This run uses the IHP SG13G2 PDK with a modified .lib file. The gates' delay, capacitance and power values were changed, so the results differ from those of the original IHP SG13G2. The other PDK files (.lef, .gds, wire RC) are unchanged.

**src/rtl/uart_tx.sv**
```systemverilog
// uart_tx: 8N1 serial transmitter with a one-byte holding register in front of the shifter
module uart_tx #(
    parameter logic [23:0] baud_rate  = 24'd4000000,
    parameter logic [27:0] clock_freq = 28'd50000000
) (
    input  logic       uart_clock,
    input  logic       uart_reset,
    input  logic [7:0] uart_d_in,
    input  logic       uart_valid,
    output logic       uart_ready,
    output logic       uart_d_out,
    output logic       uart_busy
);
    localparam logic [27:0] PULSE_DURATION = clock_freq / 28'(baud_rate);
    localparam logic [23:0] LAST_TICK = PULSE_DURATION[23:0] - 24'd1;

    if (PULSE_DURATION < 28'd2) begin : g_bad_rate
        $error("uart_tx: pulse_duration must be at least 2 clocks");
    end

    typedef enum logic [1:0] {IDLE, START_BIT, DATA_BITS, STOP_BIT} state_t;

    state_t      state_q, state_d;
    logic [23:0] timer_q, timer_d;
    logic [2:0]  idx_q, idx_d;
    logic [7:0]  shift_q, shift_d;
    logic [7:0]  hold_q, hold_d;
    logic        full_q, full_d;
    logic        dout_q, dout_d;
    logic        accept, tick, load;

    // next-state: bit timing, shifting, and holding-register handoff (load wins over per-state updates)
    always_comb begin
        accept  = uart_valid && !full_q;
        tick    = timer_q == LAST_TICK;
        load    = 1'b0;
        state_d = state_q;
        timer_d = timer_q + 24'd1;
        idx_d   = idx_q;
        shift_d = shift_q;
        hold_d  = accept ? uart_d_in : hold_q;
        full_d  = full_q || accept;
        dout_d  = dout_q;
        case (state_q)
            IDLE: begin
                timer_d = '0;
                dout_d  = 1'b1;
                load    = full_q;
            end
            START_BIT: if (tick) begin
                state_d = DATA_BITS;
                timer_d = '0;
                idx_d   = '0;
                dout_d  = shift_q[0];
                shift_d = shift_q >> 1;
            end
            DATA_BITS: if (tick) begin
                state_d = idx_q == 3'd7 ? STOP_BIT : DATA_BITS;
                timer_d = '0;
                idx_d   = idx_q + 3'd1;
                dout_d  = idx_q == 3'd7 ? 1'b1 : shift_q[0];
                shift_d = shift_q >> 1;
            end
            STOP_BIT: if (tick) begin
                state_d = IDLE;
                timer_d = '0;
                dout_d  = 1'b1;
                load    = full_q;
            end
            default: begin
                state_d = IDLE;
                timer_d = '0;
                dout_d  = 1'b1;
            end
        endcase
        if (load) begin
            state_d = START_BIT;
            timer_d = '0;
            shift_d = hold_q;
            full_d  = 1'b0;
            dout_d  = 1'b0;
        end
    end

    // state register with synchronous reset; reset discards any pending byte
    always_ff @(posedge uart_clock) begin
        if (uart_reset) begin
            state_q <= IDLE;
            timer_q <= '0;
            idx_q   <= '0;
            shift_q <= '0;
            hold_q  <= '0;
            full_q  <= 1'b0;
            dout_q  <= 1'b1;
        end else begin
            state_q <= state_d;
            timer_q <= timer_d;
            idx_q   <= idx_d;
            shift_q <= shift_d;
            hold_q  <= hold_d;
            full_q  <= full_d;
            dout_q  <= dout_d;
        end
    end

    assign uart_ready = !full_q;
    assign uart_busy  = (state_q != IDLE) || full_q;
    assign uart_d_out = dout_q;
endmodule

```
**config.mk**
```make
export PLATFORM = ihp-sg13g2
export DESIGN_NAME = uart_tx
export DESIGN_NICKNAME = d
export VERILOG_FILES = /design/src/rtl/uart_tx.sv
export SDC_FILE = /design/constraint.sdc
export NUM_CORES = 1
export LEC_CHECK = 0
export BUFFER_PORTS_ARGS = -buffer_cell sg13g2_buf_2
export CAP_MARGIN = 20
export CELL_PAD_IN_SITES_DETAIL_PLACEMENT = 0
export CELL_PAD_IN_SITES_GLOBAL_PLACEMENT = 1
export CORE_UTILIZATION = 45
export CTS_CLUSTER_SIZE = 7
export DETAILED_ROUTE_END_ITERATION = 7
export GPL_TIMING_DRIVEN = 0
export HOLD_SLACK_MARGIN = 0.12
export LIB_FILES = /design/modified/sg13g2_stdcell_typ_1p20V_25C.lib
export PLACE_DENSITY = 0.85
export SLEW_MARGIN = 20
export SYNTH_ARGS = -nofsm -noshare
export SYNTH_HDL_FRONTEND = slang
export SYNTH_SLANG_ARGS = --single-unit
```
**constraint.sdc**
```tcl
create_clock -name uart_clock -period 1.07 [get_ports uart_clock]
set_input_delay 0.0535 -clock uart_clock [delete_from_list [all_inputs] [get_ports uart_clock]]
set_output_delay 0.0535 -clock uart_clock [all_outputs]
set_load 0.005 [all_outputs]
```
**ihp-sg13g2_excerpts/config.mk**
```make
# From ihp-sg13g2/config.mk (excerpt)
# A value set with ?= is a default, which the design's own settings replace.
export DONT_USE_CELLS += \
sg13g2_lgcp_1 \
sg13g2_sighold \
sg13g2_slgcp_1 \
sg13g2_dfrbp_2
export IO_PLACER_V ?= Metal2
export IO_PLACER_H ?= Metal3
export MIN_ROUTING_LAYER    ?= Metal2
export MAX_ROUTING_LAYER    ?= Metal5
```
**ihp-sg13g2_excerpts/tech.lef**
```lef
# From ihp-sg13g2/lef/sg13g2_tech.lef (excerpt)
LAYER Metal1
  TYPE ROUTING ;
  DIRECTION HORIZONTAL ;
  PITCH 0.42 ;
  WIDTH 0.16 ;
END Metal1
LAYER Metal2
  TYPE ROUTING ;
  DIRECTION VERTICAL ;
  PITCH 0.48 ;
  WIDTH 0.20 ;
END Metal2
LAYER Metal3
  TYPE ROUTING ;
  DIRECTION HORIZONTAL ;
  PITCH 0.42 ;
  WIDTH 0.20 ;
END Metal3
LAYER Metal4
  TYPE ROUTING ;
  DIRECTION VERTICAL ;
  PITCH 0.48 ;
  WIDTH 0.20 ;
END Metal4
LAYER Metal5
  TYPE ROUTING ;
  DIRECTION HORIZONTAL ;
  PITCH 0.42 ;
  WIDTH 0.20 ;
END Metal5
# From ihp-sg13g2/lef/sg13g2_stdcell.lef (excerpt)
SITE CoreSite
  CLASS CORE ;
  SIZE 0.48 BY 3.78 ;
END CoreSite
```
**ihp-sg13g2_excerpts/setRC.tcl**
```tcl
# From ihp-sg13g2/setRC.tcl (excerpt)
# kohm/um and pF/um, for estimates until the routed wires are extracted.
set_layer_rc -layer Metal2 -resistance 2.53519E-03 -capacitance 1.69121E-04
set_layer_rc -layer Metal3 -resistance 1.54329E-03 -capacitance 1.82832E-04
set_layer_rc -layer Metal4 -resistance 6.31424E-04 -capacitance 1.66454E-04
set_layer_rc -layer Metal5 -resistance 6.84051E-04 -capacitance 8.57431E-05
set_wire_rc -signal -resistance 2.07259E-03 -capacitance 1.73072E-04
set_wire_rc -clock -resistance 2.48603E-03 -capacitance 1.44812E-04
```
**ihp-sg13g2_excerpts/modified/cells.lib**
```liberty
/* modified .lib: these are not the original PDK's values */
/* An excerpt, not the whole library; the values are the modified ones that the flow read. It holds,
   for a selection of cell families, the type with the most total area after synthesis. Some cells
   of the worst setup path after layout are included. Delay tables are given for some arcs of that
   path, cut to the rows and columns near its slews and loads. Of an arc's conditions, only those
   that set its delay on the path are kept. Further tables are examples, with their first few index
   points only. Everything else is left out. */
/* /design/modified/sg13g2_stdcell_typ_1p20V_25C.lib (modified) */
library (sg13g2_stdcell_typ_1p20V_25C) {
  delay_model : table_lookup;
  capacitive_load_unit (1,pf);
  leakage_power_unit : "1pW";
  time_unit : "1ns";
  voltage_unit : "1V";
  nom_voltage : 1.2;
  power_lut_template (POWER_7x7ds1) {
    variable_1 : input_transition_time;
    variable_2 : total_output_net_capacitance;
  }
  lu_table_template (TIMING_DELAY_7x7ds1) {
    variable_1 : input_net_transition;
    variable_2 : total_output_net_capacitance;
  }
  power_lut_template (passive_POWER_7x1ds1) {
    variable_1 : input_transition_time;
  }
  cell (sg13g2_a21oi_1) {
    area : 9.072;
    cell_leakage_power : 96.1607;
    pin (Y) {
      direction : "output";
      function : "!((A1*A2)+B1)";
      timing () {
        related_pin : "A1";
        timing_sense : negative_unate;
        timing_type : combinational;
        cell_rise (TIMING_DELAY_7x7ds1) {
          index_1 ("0.0186, 0.0966, 0.174");
          index_2 ("0.001, 0.0234");
          values ( \
            "0.0450338, 0.171555", \
            "0.0697419, 0.202716", \
            "0.0832671, 0.228914" \
          );
        }
      }
    }
    pin (A1) {
      direction : "input";
      capacitance : 0.00286322;
      rise_capacitance : 0.00283662;
      fall_capacitance : 0.00288982;
    }
    pin (A2) {
      direction : "input";
      capacitance : 0.00289702;
      rise_capacitance : 0.00294103;
      fall_capacitance : 0.002853;
    }
    pin (B1) {
      direction : "input";
      capacitance : 0.00273438;
      rise_capacitance : 0.00280136;
      fall_capacitance : 0.0026674;
    }
  }
  cell (sg13g2_a22oi_1) {
    area : 10.8486;
    pin (Y) {
      direction : "output";
      function : "!((A1*A2)+(B1*B2))";
      timing () {
        related_pin : "A2";
        timing_sense : negative_unate;
        timing_type : combinational;
        when : "(A1 * B1)";
        cell_fall (TIMING_DELAY_7x7ds1) {
          index_1 ("0.0186, 0.0966");
          index_2 ("0.001, 0.0234");
          values ( \
            "0.046447, 0.137618", \
            "0.0754283, 0.173457" \
          );
        }
      }
    }
    pin (A1) {
      direction : "input";
      capacitance : 0.00294843;
      rise_capacitance : 0.00292654;
      fall_capacitance : 0.00297032;
    }
    pin (A2) {
      direction : "input";
      capacitance : 0.00294091;
      rise_capacitance : 0.00298971;
      fall_capacitance : 0.00289211;
    }
    pin (B1) {
      direction : "input";
      capacitance : 0.00288598;
      rise_capacitance : 0.0030163;
      fall_capacitance : 0.00275567;
    }
    pin (B2) {
      direction : "input";
      capacitance : 0.00286462;
      rise_capacitance : 0.00292485;
      fall_capacitance : 0.0028044;
    }
  }
  cell (sg13g2_and4_1) {
    area : 14.5152;
    cell_leakage_power : 132.161;
    pin (X) {
      direction : "output";
      function : "(A*B*C*D)";
    }
    pin (A) {
      direction : "input";
      capacitance : 0.00279633;
      rise_capacitance : 0.00278055;
      fall_capacitance : 0.00281211;
    }
    pin (B) {
      direction : "input";
      capacitance : 0.00294503;
      rise_capacitance : 0.00298571;
      fall_capacitance : 0.00290435;
    }
    pin (C) {
      direction : "input";
      capacitance : 0.0029396;
      rise_capacitance : 0.00299126;
      fall_capacitance : 0.00288794;
    }
    pin (D) {
      direction : "input";
      capacitance : 0.002949;
      rise_capacitance : 0.0030118;
      fall_capacitance : 0.00288619;
    }
  }
  cell (sg13g2_and4_2) {
    area : 16.3296;
    pin (X) {
      direction : "output";
      function : "(A*B*C*D)";
      timing () {
        related_pin : "B";
        timing_sense : positive_unate;
        timing_type : combinational;
        cell_rise (TIMING_DELAY_7x7ds1) {
          index_1 ("0.0186, 0.0966, 0.174");
          index_2 ("0.001, 0.0468, 0.078");
          values ( \
            "0.134029, 0.21961, 0.260288", \
            "0.160627, 0.246151, 0.287211", \
            "0.183229, 0.269722, 0.310868" \
          );
        }
      }
    }
    pin (A) {
      direction : "input";
      capacitance : 0.00280093;
      rise_capacitance : 0.00279064;
      fall_capacitance : 0.00281123;
    }
    pin (B) {
      direction : "input";
      capacitance : 0.00294124;
      rise_capacitance : 0.00298743;
      fall_capacitance : 0.00289507;
    }
    pin (C) {
      direction : "input";
      capacitance : 0.00293866;
      rise_capacitance : 0.00299577;
      fall_capacitance : 0.00288155;
    }
    pin (D) {
      direction : "input";
      capacitance : 0.00294658;
      rise_capacitance : 0.00301479;
      fall_capacitance : 0.00287836;
    }
  }
  cell (sg13g2_buf_1) {
    area : 7.2576;
    cell_leakage_power : 94.8726;
    pin (X) {
      direction : "output";
      function : "A";
    }
    pin (A) {
      direction : "input";
      capacitance : 0.00285187;
      rise_capacitance : 0.00288884;
      fall_capacitance : 0.0028149;
    }
  }
  cell (sg13g2_buf_2) {
    area : 9.072;
    pin (X) {
      direction : "output";
      function : "A";
      timing () {
        related_pin : "A";
        timing_sense : positive_unate;
        timing_type : combinational;
        cell_rise (TIMING_DELAY_7x7ds1) {
          index_1 ("0.0186, 0.0966");
          index_2 ("0.001, 0.0468, 0.078");
          values ( \
            "0.0325196, 0.0731972, 0.0985809", \
            "0.0542349, 0.0955393, 0.120895" \
          );
        }
      }
    }
    pin (A) {
      direction : "input";
      capacitance : 0.00330027;
      rise_capacitance : 0.00335538;
      fall_capacitance : 0.00324516;
    }
  }
  cell (sg13g2_dfrbpq_1) {
    area : 48.9888;
    cell_leakage_power : 372.677;
    pin (Q) {
      direction : "output";
      function : "IQ";
      timing () {
        related_pin : "CLK";
        timing_sense : non_unate;
        timing_type : rising_edge;
        cell_fall (TIMING_DELAY_7x7ds1) {
          index_1 ("0.0186, 0.0966");
          index_2 ("0.001, 0.0234, 0.039");
          values ( \
            "0.121885, 0.165203, 0.192547", \
            "0.151596, 0.195014, 0.222466" \
          );
        }
      }
    }
    pin (CLK) {
      direction : "input";
      capacitance : 0.00282507;
      rise_capacitance : 0.00302874;
      fall_capacitance : 0.00258746;
      internal_power () {
        rise_power (passive_POWER_7x1ds1) {
          index_1 ("0.0186, 0.0966");
          values ( \
            "0.00651761, 0.00628969" \
          );
        }
      }
    }
    pin (D) {
      direction : "input";
      capacitance : 0.00144801;
      rise_capacitance : 0.00143772;
      fall_capacitance : 0.00145831;
    }
    pin (RESET_B) {
      direction : "input";
      capacitance : 0.00518839;
      rise_capacitance : 0.00519852;
      fall_capacitance : 0.00517995;
    }
    ff (IQ,IQN) {
      clear : "RESET_B'";
      clocked_on : "CLK";
      next_state : "D";
    }
  }
  cell (sg13g2_inv_1) {
    area : 5.4432;
    cell_leakage_power : 41.5821;
    pin (Y) {
      direction : "output";
      function : "!(A)";
      timing () {
        related_pin : "A";
        timing_sense : negative_unate;
        timing_type : combinational;
        cell_rise (TIMING_DELAY_7x7ds1) {
          index_1 ("0.0186, 0.0966");
          index_2 ("0.001, 0.0234");
          values ( \
            "0.0133671, 0.055183", \
            "0.0258917, 0.0827964" \
          );
        }
      }
    }
    pin (A) {
      direction : "input";
      capacitance : 0.0026954;
      rise_capacitance : 0.00274405;
      fall_capacitance : 0.00264677;
    }
  }
  cell (sg13g2_nand2_1) {
    area : 7.2576;
    cell_leakage_power : 64.9965;
    pin (Y) {
      direction : "output";
      function : "!(A*B)";
      timing () {
        related_pin : "A";
        timing_sense : negative_unate;
        timing_type : combinational;
        cell_rise (TIMING_DELAY_7x7ds1) {
          index_1 ("0.0186, 0.0966, 0.174");
          index_2 ("0.001, 0.0234");
          values ( \
            "0.0218093, 0.0833859", \
            "0.0419574, 0.124332", \
            "0.0520121, 0.156776" \
          );
        }
      }
      internal_power () {
        related_pin : "B";
        rise_power (POWER_7x7ds1) {
          index_1 ("0.0186, 0.0966, 0.174");
          index_2 ("0.001, 0.0234");
          values ( \
            "0.00101662, 0.00109351", \
            "0.000937114, 0.00102257", \
            "0.000997746, 0.000990427" \
          );
        }
      }
    }
    pin (A) {
      direction : "input";
      capacitance : 0.00297251;
      rise_capacitance : 0.00301547;
      fall_capacitance : 0.00292955;
    }
    pin (B) {
      direction : "input";
      capacitance : 0.00306746;
      rise_capacitance : 0.00318891;
      fall_capacitance : 0.00294601;
    }
  }
  cell (sg13g2_nor2_1) {
    area : 7.2576;
    cell_leakage_power : 62.1926;
    pin (Y) {
      direction : "output";
      function : "!(A+B)";
      internal_power () {
        related_pin : "B";
        rise_power (POWER_7x7ds1) {
          index_1 ("0.0186, 0.0966");
          index_2 ("0.001, 0.0234, 0.039");
          values ( \
            "0.00180351, 0.00214083, 0.00214286", \
            "0.00173615, 0.00193633, 0.001965" \
          );
        }
      }
    }
    pin (A) {
      direction : "input";
      capacitance : 0.00252376;
      rise_capacitance : 0.00250011;
      fall_capacitance : 0.00254742;
    }
    pin (B) {
      direction : "input";
      capacitance : 0.00242282;
      rise_capacitance : 0.002484;
      fall_capacitance : 0.00236163;
    }
  }
  cell (sg13g2_nor4_2) {
    area : 21.7728;
    pin (Y) {
      direction : "output";
      function : "!(A+B+C+D)";
      timing () {
        related_pin : "A";
        timing_sense : negative_unate;
        timing_type : combinational;
        cell_rise (TIMING_DELAY_7x7ds1) {
          index_1 ("0.0186, 0.0966, 0.174");
          index_2 ("0.001, 0.0468, 0.078");
          values ( \
            "0.101196, 0.351364, 0.51915", \
            "0.124361, 0.375029, 0.543417", \
            "0.139516, 0.392805, 0.561384" \
          );
        }
      }
    }
    pin (A) {
      direction : "input";
      capacitance : 0.00477987;
      rise_capacitance : 0.00472465;
      fall_capacitance : 0.00483508;
    }
    pin (B) {
      direction : "input";
      capacitance : 0.00474524;
      rise_capacitance : 0.00473084;
      fall_capacitance : 0.00475963;
    }
    pin (C) {
      direction : "input";
      capacitance : 0.00470781;
      rise_capacitance : 0.00473112;
      fall_capacitance : 0.0046845;
    }
    pin (D) {
      direction : "input";
      capacitance : 0.0045932;
      rise_capacitance : 0.0047465;
      fall_capacitance : 0.00443989;
    }
  }
  cell (sg13g2_o21ai_1) {
    area : 9.072;
    cell_leakage_power : 93.7136;
    pin (Y) {
      direction : "output";
      function : "!((A1+A2)*B1)";
      timing () {
        related_pin : "A1";
        timing_sense : negative_unate;
        timing_type : combinational;
        cell_rise (TIMING_DELAY_7x7ds1) {
          index_1 ("0.0186, 0.0966");
          index_2 ("0.001, 0.0234, 0.039");
          values ( \
            "0.0387681, 0.129704, 0.191971", \
            "0.055302, 0.148499, 0.21093" \
          );
        }
      }
    }
    pin (A1) {
      direction : "input";
      capacitance : 0.00411329;
      rise_capacitance : 0.0042263;
      fall_capacitance : 0.00400028;
    }
    pin (A2) {
      direction : "input";
      capacitance : 0.00407553;
      rise_capacitance : 0.0043036;
      fall_capacitance : 0.00384747;
    }
    pin (B1) {
      direction : "input";
      capacitance : 0.00391575;
      rise_capacitance : 0.00402554;
      fall_capacitance : 0.00380596;
    }
  }
  cell (sg13g2_or3_2) {
    area : 14.5152;
    cell_leakage_power : 178.904;
    pin (X) {
      direction : "output";
      function : "(A+B+C)";
      timing () {
        related_pin : "A";
        timing_sense : positive_unate;
        timing_type : combinational;
        cell_rise (TIMING_DELAY_7x7ds1) {
          index_1 ("0.0186, 0.0966");
          index_2 ("0.001, 0.0468");
          values ( \
            "0.0551068, 0.109613", \
            "0.0875013, 0.142531" \
          );
        }
      }
    }
    pin (A) {
      direction : "input";
      capacitance : 0.00237883;
      rise_capacitance : 0.00238646;
      fall_capacitance : 0.0023712;
    }
    pin (B) {
      direction : "input";
      capacitance : 0.00231982;
      rise_capacitance : 0.00235182;
      fall_capacitance : 0.00228781;
    }
    pin (C) {
      direction : "input";
      capacitance : 0.00220497;
      rise_capacitance : 0.0022954;
      fall_capacitance : 0.00211455;
    }
  }
  cell (sg13g2_tiehi) {
    area : 7.2576;
    cell_leakage_power : 67.3567;
    pin (L_HI) {
      direction : "output";
      function : "1";
    }
  }
  cell (sg13g2_xor2_1) {
    area : 14.5152;
    cell_leakage_power : 110.89;
    pin (X) {
      direction : "output";
      function : "(A^B)";
      timing () {
        related_pin : "A";
        timing_sense : non_unate;
        timing_type : combinational;
        cell_rise (TIMING_DELAY_7x7ds1) {
          index_1 ("0.0186, 0.0966, 0.174");
          index_2 ("0.001, 0.0234, 0.039");
          values ( \
            "0.0317121, 0.10296, 0.151758", \
            "0.0471634, 0.120834, 0.169791", \
            "0.056619, 0.13588, 0.185246" \
          );
        }
      }
    }
    pin (A) {
      direction : "input";
      capacitance : 0.00603253;
      rise_capacitance : 0.00610433;
      fall_capacitance : 0.00596072;
    }
    pin (B) {
      direction : "input";
      capacitance : 0.00539239;
      rise_capacitance : 0.00547761;
      fall_capacitance : 0.00530717;
    }
  }
}
```
(results with the modified .lib)
Yosys cells after proc, flatten, opt, wreduce, memory -nomap -nowiden
Cells that the tools add are included.
{"block": "word_totals", "reg_bits": 47, "in_bits": 11, "out_inout_bits": 3, "wordCells": 62}
{"block": "op_classes", "addsub": 2, "n_eq_ne": 11, "mux": 22, "n_reduce_logical": 19}
{"op": "24-bit case mux with 2 select lines", "n": 1}
{"op": "24-bit by 1-bit adder with 24-bit output, second input constant", "n": 1}
{"op": "24-bit by 4-bit equality test with 1-bit output, second input constant", "n": 1}
{"op": "24-bit two-way mux", "n": 1}
{"op": "8-bit two-way mux", "n": 3}
{"op": "3-bit inequality test, second input constant", "n": 3}
{"op": "1-bit two-way mux", "n": 8}
{"op": "4-bit AND reduction", "n": 2}
{"op": "2-bit nonzero test", "n": 4}
{"op": "2-bit two-way mux", "n": 3}
{"op": "3-bit two-way mux", "n": 2}
{"op": "2-bit inequality test, second input constant", "n": 3}
{"op": "2-bit case mux with 3 select lines", "n": 1}
{"op": "3-bit case mux with 2 select lines", "n": 1}
{"op": "3-bit AND reduction", "n": 2}
{"op": "2-bit equality test, second input constant", "n": 2}
{"op": "1-bit case mux with 4 select lines", "n": 1}
{"op": "4-bit nonzero test", "n": 1}
{"op": "2-bit OR reduction", "n": 2}
{"op": "3-bit by 1-bit adder with 3-bit output, second input constant", "n": 1}
{"op": "3-bit equality test, second input constant", "n": 1}
{"op": "3-bit nonzero test", "n": 1}
{"op": "3-bit OR reduction", "n": 1}
{"op": "2-bit by 1-bit equality test with 1-bit output, second input constant", "n": 1}
{"op": "other kinds (6)", "n": 7}

Depth between registers and ports, before layout
{"block": "logic_depth", "ltp_word": 5, "ltp_mapped": 7}

Worst setup path before layout
Ideal clock, no wire load.
{"block": "synth_path", "kind": "reg-to-reg", "from": "register timer_q[2]", "to": "register timer_q[14]", "arrival_time_ns": 0.822, "slack_ns": 0.156, "path_stages_with_launch": 6, "path_buffers": 0, "synth_period_minus_slack_ns": 0.914, "path_cell_list": "dfrbpq_1 > nand3_1 > nor4_2 > nand4_1 > xor2_1 > nor2_2"}
{"block": "synth_between", "elab_chain_cells": 4, "elab_cells_between_ends": 7, "cone_classes": "add/sub (1); eq/ne (1); mux (4); reduce/logical (1)"}
{"item": "start: declaration", "line": "24", "text": "logic [23:0] timer_q, timer_d;"}
{"item": "start signal: assignment", "line": "97", "text": "timer_q <= timer_d;"}
{"item": "branches (longest 4 deep; another with 24-bit by 1-bit adder with 24-bit output)"}
Parallel ways; which one is timed is not known.
A chain may end at the register's enable or synchronous reset.

Worst setup path in the final report
{"block": "layout_path", "from": "register timer_q[4]", "to": "register shift_q[1]"}
{"block": "layout_between", "elab_chain_cells": 5, "elab_cells_between_ends": 7, "cone_classes": "eq/ne (1); mux (3); reduce/logical (3)"}
{"item": "24-bit by 4-bit equality test with 1-bit output (*)", "line": "35", "text": "tick = timer_q == LAST_TICK;"}
{"item": "1-bit two-way mux", "line": "64", "text": "STOP_BIT: if (tick) begin"}
{"item": "1-bit case mux with 2 select lines", "line": "44", "text": "case (state_q)"}
{"item": "2-bit nonzero test (no line)"}
{"item": "2-bit AND reduction (no line)"}
{"item": "end signal: assignment", "line": "99", "text": "shift_q <= shift_d;"}
{"item": "end: declaration", "line": "26", "text": "logic [7:0] shift_q, shift_d;"}
Every way passes the cells marked *; elsewhere a longest branch is shown, timed or not.

The excerpt's cells in the synthesized netlist
{"lib_cell": "dfrbpq_1", "n": 47, "total_area_um2": 2302.5}
{"lib_cell": "nand2_1", "n": 32, "total_area_um2": 232.2}
{"lib_cell": "nor2_1", "n": 31, "total_area_um2": 225.0}
{"lib_cell": "a21oi_1", "n": 24, "total_area_um2": 217.7}
{"lib_cell": "xor2_1", "n": 14, "total_area_um2": 203.2}
{"lib_cell": "nor4_2", "n": 5, "total_area_um2": 108.9}
{"lib_cell": "a22oi_1", "n": 9, "total_area_um2": 97.6}
{"lib_cell": "and4_1", "n": 4, "total_area_um2": 58.1}
{"lib_cell": "o21ai_1", "n": 5, "total_area_um2": 45.4}
{"lib_cell": "buf_1", "n": 6, "total_area_um2": 43.5}
{"lib_cell": "buf_2", "n": 3, "total_area_um2": 27.2}
{"lib_cell": "inv_1", "n": 5, "total_area_um2": 27.2}
{"lib_cell": "and4_2", "n": 1, "total_area_um2": 16.3}
{"lib_cell": "or3_2", "n": 1, "total_area_um2": 14.5}
{"lib_cell": "tiehi", "n": 1, "total_area_um2": 7.3}
{"lib_cell": "types not in the excerpt (14)", "n": 66, "total_area_um2": 709.4}
{"lib_cell": "all cells", "n": 254, "total_area_um2": 4336.1}

Slew, load and delay along the final worst setup path
With extracted wires. A load is pins plus wire; the timer also models wire resistance, so a delay can differ from the table's value at that load.
{"block": "layout_path_start", "kind": "reg-to-reg", "launch_clk_at_ns": 0.1271}
{"lib_cell": "dfrbpq_1", "arc": "CLK to Q", "edges": "rise to fall", "input_wire_delay_ns": 0.0000, "in_slew_ns": 0.0245, "load_pF": 0.0224, "cell_delay_ns": 0.1654}
{"lib_cell": "nor4_2", "arc": "A to Y", "edges": "fall to rise", "input_wire_delay_ns": 0.0002, "in_slew_ns": 0.0603, "load_pF": 0.0090, "cell_delay_ns": 0.1571}
{"lib_cell": "and4_2", "arc": "B to X", "edges": "rise to rise", "input_wire_delay_ns": 0.0001, "in_slew_ns": 0.1238, "load_pF": 0.0251, "cell_delay_ns": 0.2135}
{"lib_cell": "a21o_1", "arc": "A1 to X", "edges": "rise to rise", "input_wire_delay_ns": 0.0004, "in_slew_ns": 0.0727, "load_pF": 0.0036, "cell_delay_ns": 0.1094}
{"lib_cell": "buf_2", "arc": "A to X", "edges": "rise to rise", "input_wire_delay_ns": 0.0000, "in_slew_ns": 0.0300, "load_pF": 0.0141, "cell_delay_ns": 0.0472}
{"lib_cell": "buf_2", "arc": "A to X", "edges": "rise to rise", "input_wire_delay_ns": 0.0001, "in_slew_ns": 0.0228, "load_pF": 0.0407, "cell_delay_ns": 0.0686}
{"lib_cell": "a22oi_1", "arc": "A2 to Y", "edges": "rise to fall", "input_wire_delay_ns": 0.0005, "in_slew_ns": 0.0532, "load_pF": 0.0055, "cell_delay_ns": 0.0783}
{"lib_cell": "a21oi_1", "arc": "A1 to Y", "edges": "fall to rise", "input_wire_delay_ns": 0.0000, "in_slew_ns": 0.0588, "load_pF": 0.0039, "cell_delay_ns": 0.0744}
{"block": "layout_capture", "arrival_time_ns": 1.0426, "required_ns": 1.0993, "slack_ns": 0.0566}

(results with the modified .lib)
==> results_dict.tcl <==
set metrics [dict create \
    outcome "complete, no violations" \
    detailed_place_hpwl_mm 4.79 \
    finalSetupTns_ns 0 \
    numCtsBuffers 9 \
    period_minus_slack_ns 1.01 \
    final_antenna_net_count 0 \
    boundaryPins 14 \
    worstSetupPathType "flop to flop" \
    end_kind "flop" \
    power_frac_comb 0.070 \
    final_cell_mix "tiehi (47), dfrbpq_1 (46), nand2_1 (32)" \
    cts.sinks 47 \
    layout.cells.most_common "tiehi" \
    drv_fanout 0 \
    num_antenna_cells 0 \
    ys_ff_latch 47 \
    critPathLaunchType "flop" \
    crit_required_ns 1.10 \
    nets 362 \
    die_h_um 133 \
    cp_max_fo 8 \
    wl_per_cell_um 19.0 \
    clk_pin_slew_ns 0.03 \
    cellInternalPower_mw 1.73 \
    power_switching_share 0.224 \
    cts_max_level 3 \
    drc_errors 0 \
    cp.arrival_ns 1.04 \
    final_hold_viol_count 0 \
    netlist_instances 254 \
    gp_congestion 0.462 \
    drt_iter0_drc 97 \
    io_buffers 13 \
    fmax_ghz 0.987 \
    final_util 0.569 \
    grt_max_degree 9 \
    syn2layout_area_growth_pct 20.9 \
    synth.distinct_cells 29 \
    setup_viol 0 \
    grt_usage 0.0556 \
    syn_area_mm2 0.00434 \
    clkPwrFrac 0.279 \
    cts_root_buffer "buf_4" \
    cts_tree "done" \
    final_cell_area_mm2 0.00524 \
    die_x_um 133 \
    max_cap_violations 0 \
    row_count 25 \
    powerDensity_mw_per_mm2 424 \
    ys_seq_area_frac 0.531 \
    hp-class "flop to flop" \
    fp.dieArea_mm2 0.0177 \
    ys_warn_count 1 \
    initial_core_util 0.471 \
    drive_above_1_share 0.134 \
    grt_pass1_wl_mm 11.2 \
    slew_headroom 0.911 \
    drtPass1Iterations 4 \
    antenna_found_initial 0 \
    clock_latency_ns 0.13 \
    wl_mm 6.66 \
    via_per_inst 5.50 \
    first_global_vias 2002 \
    cellLeakagePower_nw 290 \
    avgSynthCellArea_um2 17.1 \
    finClkSkew_ns 0.00196 \
    core_area_mm2 0.00921 \
    switching_power_uw 498 \
    via_count 1924 \
    slew_viol_final 0 \
    overflow 0 \
    worst_slew_pin_slew_ns 0.224 \
    fin_crit_sh 0.947 \
    ir_drop_uv 4250 \
    seqPwrFrac 0.651 \
    cts.path.max_buffers 2 \
    tapCellCount 0 \
    place_area_mm2 0.00484 \
]
==> synthesized netlist by cell type (all sizes together) <==
library cell  instances  area [µm²]
and3                  4        50.8
o21ai                 5        45.4
nand2b                3        32.7
a21oi                25         232
nor3                  8        72.6
a221oi                1        14.5
inv                   5        27.2
dfrbpq               47        2300
tiehi                 1        7.26
nor2                 33         247
xnor2                11         160
and2                  4        36.3
nand3                22         200
buf                   9        70.8
nand4                 2        21.8
nor2b                 2        18.1
a22oi                 9        97.6
a21o                  1        12.7
and4                  5        74.4
nor4                 10         163
or3                   1        14.5
xor2                 14         203
nand2                32         232
==> state kept, by name (all words and copies together), names as in the netlist <==
signal and cells:
hold_q 8, shift_q 8, uart_d_out 1, idx_q 3, state_q 2, full_q 1, timer_q 24
==> through the flow <==
stage          std cells  power, mW  hold WS [ns]  setup slack, ns
3_3_place_gp         313       1.58         0.167        -0.000550
3_5_place_dp         320       1.59         0.166          -0.0146
5_1_grt              350       2.34         0.238          -0.0261
2_1_floorplan        300       1.54         0.101            0.156
6_report             350       2.22         0.237           0.0566
4_1_cts              341       2.25         0.234          0.00132
==> critical path: stages (launching register included) <==
cell,delay [ns]
dfrbpq_1,0.17
nor4_2,0.16
and4_2,0.21
a21o_1,0.11
buf_2,0.05
buf_2,0.07
a22oi_1,0.08
a21oi_1,0.07
==> power groups by stage <==
stage	Combinational (mW)	Sequential, mW	Clock [mW]
after global routing	0.180	1.45	0.713
after floorplan	0.0858	1.45	0
after global placement	0.127	1.46	0
final	0.156	1.45	0.620
after CTS	0.152	1.45	0.650
after detailed placement	0.134	1.46	0
==> what timing repair did <==
action                                  in CTS  in global routing
setup buffers                                1                  9
hold buffers                                10                  0
pin swaps                                    1                  4
endpoints found under the setup margin      13                 26
endpoints found under the hold margin       15                  0
resized for setup                            0                  8
==> cell type report <==
| type | count | area (µm²) |
|---|---|---|
| fillers | 504 | 3960 |
| flip-flops and latches | 47 | 2300 |
| multi-input cells | 192 | 1950 |
| repair buffers | 40 | 414 |
| tie cells | 47 | 341 |
| clock buffers | 10 | 138 |
| plain buffers | 9 | 70.8 |
| inverters | 5 | 27.2 |
==> layer usage <==
metal | routed length (µm) | track usage
Metal5 | 0 | 0
Metal4 | 143 | 0
Metal3 | 2800 | 0.0857
Metal2 | 3710 | 0.144
==> worst paths after layout <==
path / start / end / slack [ns] / cells past startpoint
max reg2reg: timer_q[4] / shift_q[1] / 0.06 / 7
max: timer_q[4] / shift_q[1] / 0.06 / 7
min reg2reg: timer_q[23] / timer_q[23] / 0.24 / 2
min: timer_q[23] / timer_q[23] / 0.24 / 2
==> logic make-up after synthesis <==
kind of cell,share of synthesized area
simple gates,0.268
xor+xnor,0.0837
flops,0.531
compound gates,0.0928
other cells,0.00167
buf+inv,0.0226
(Power assumes the default switching activity.)
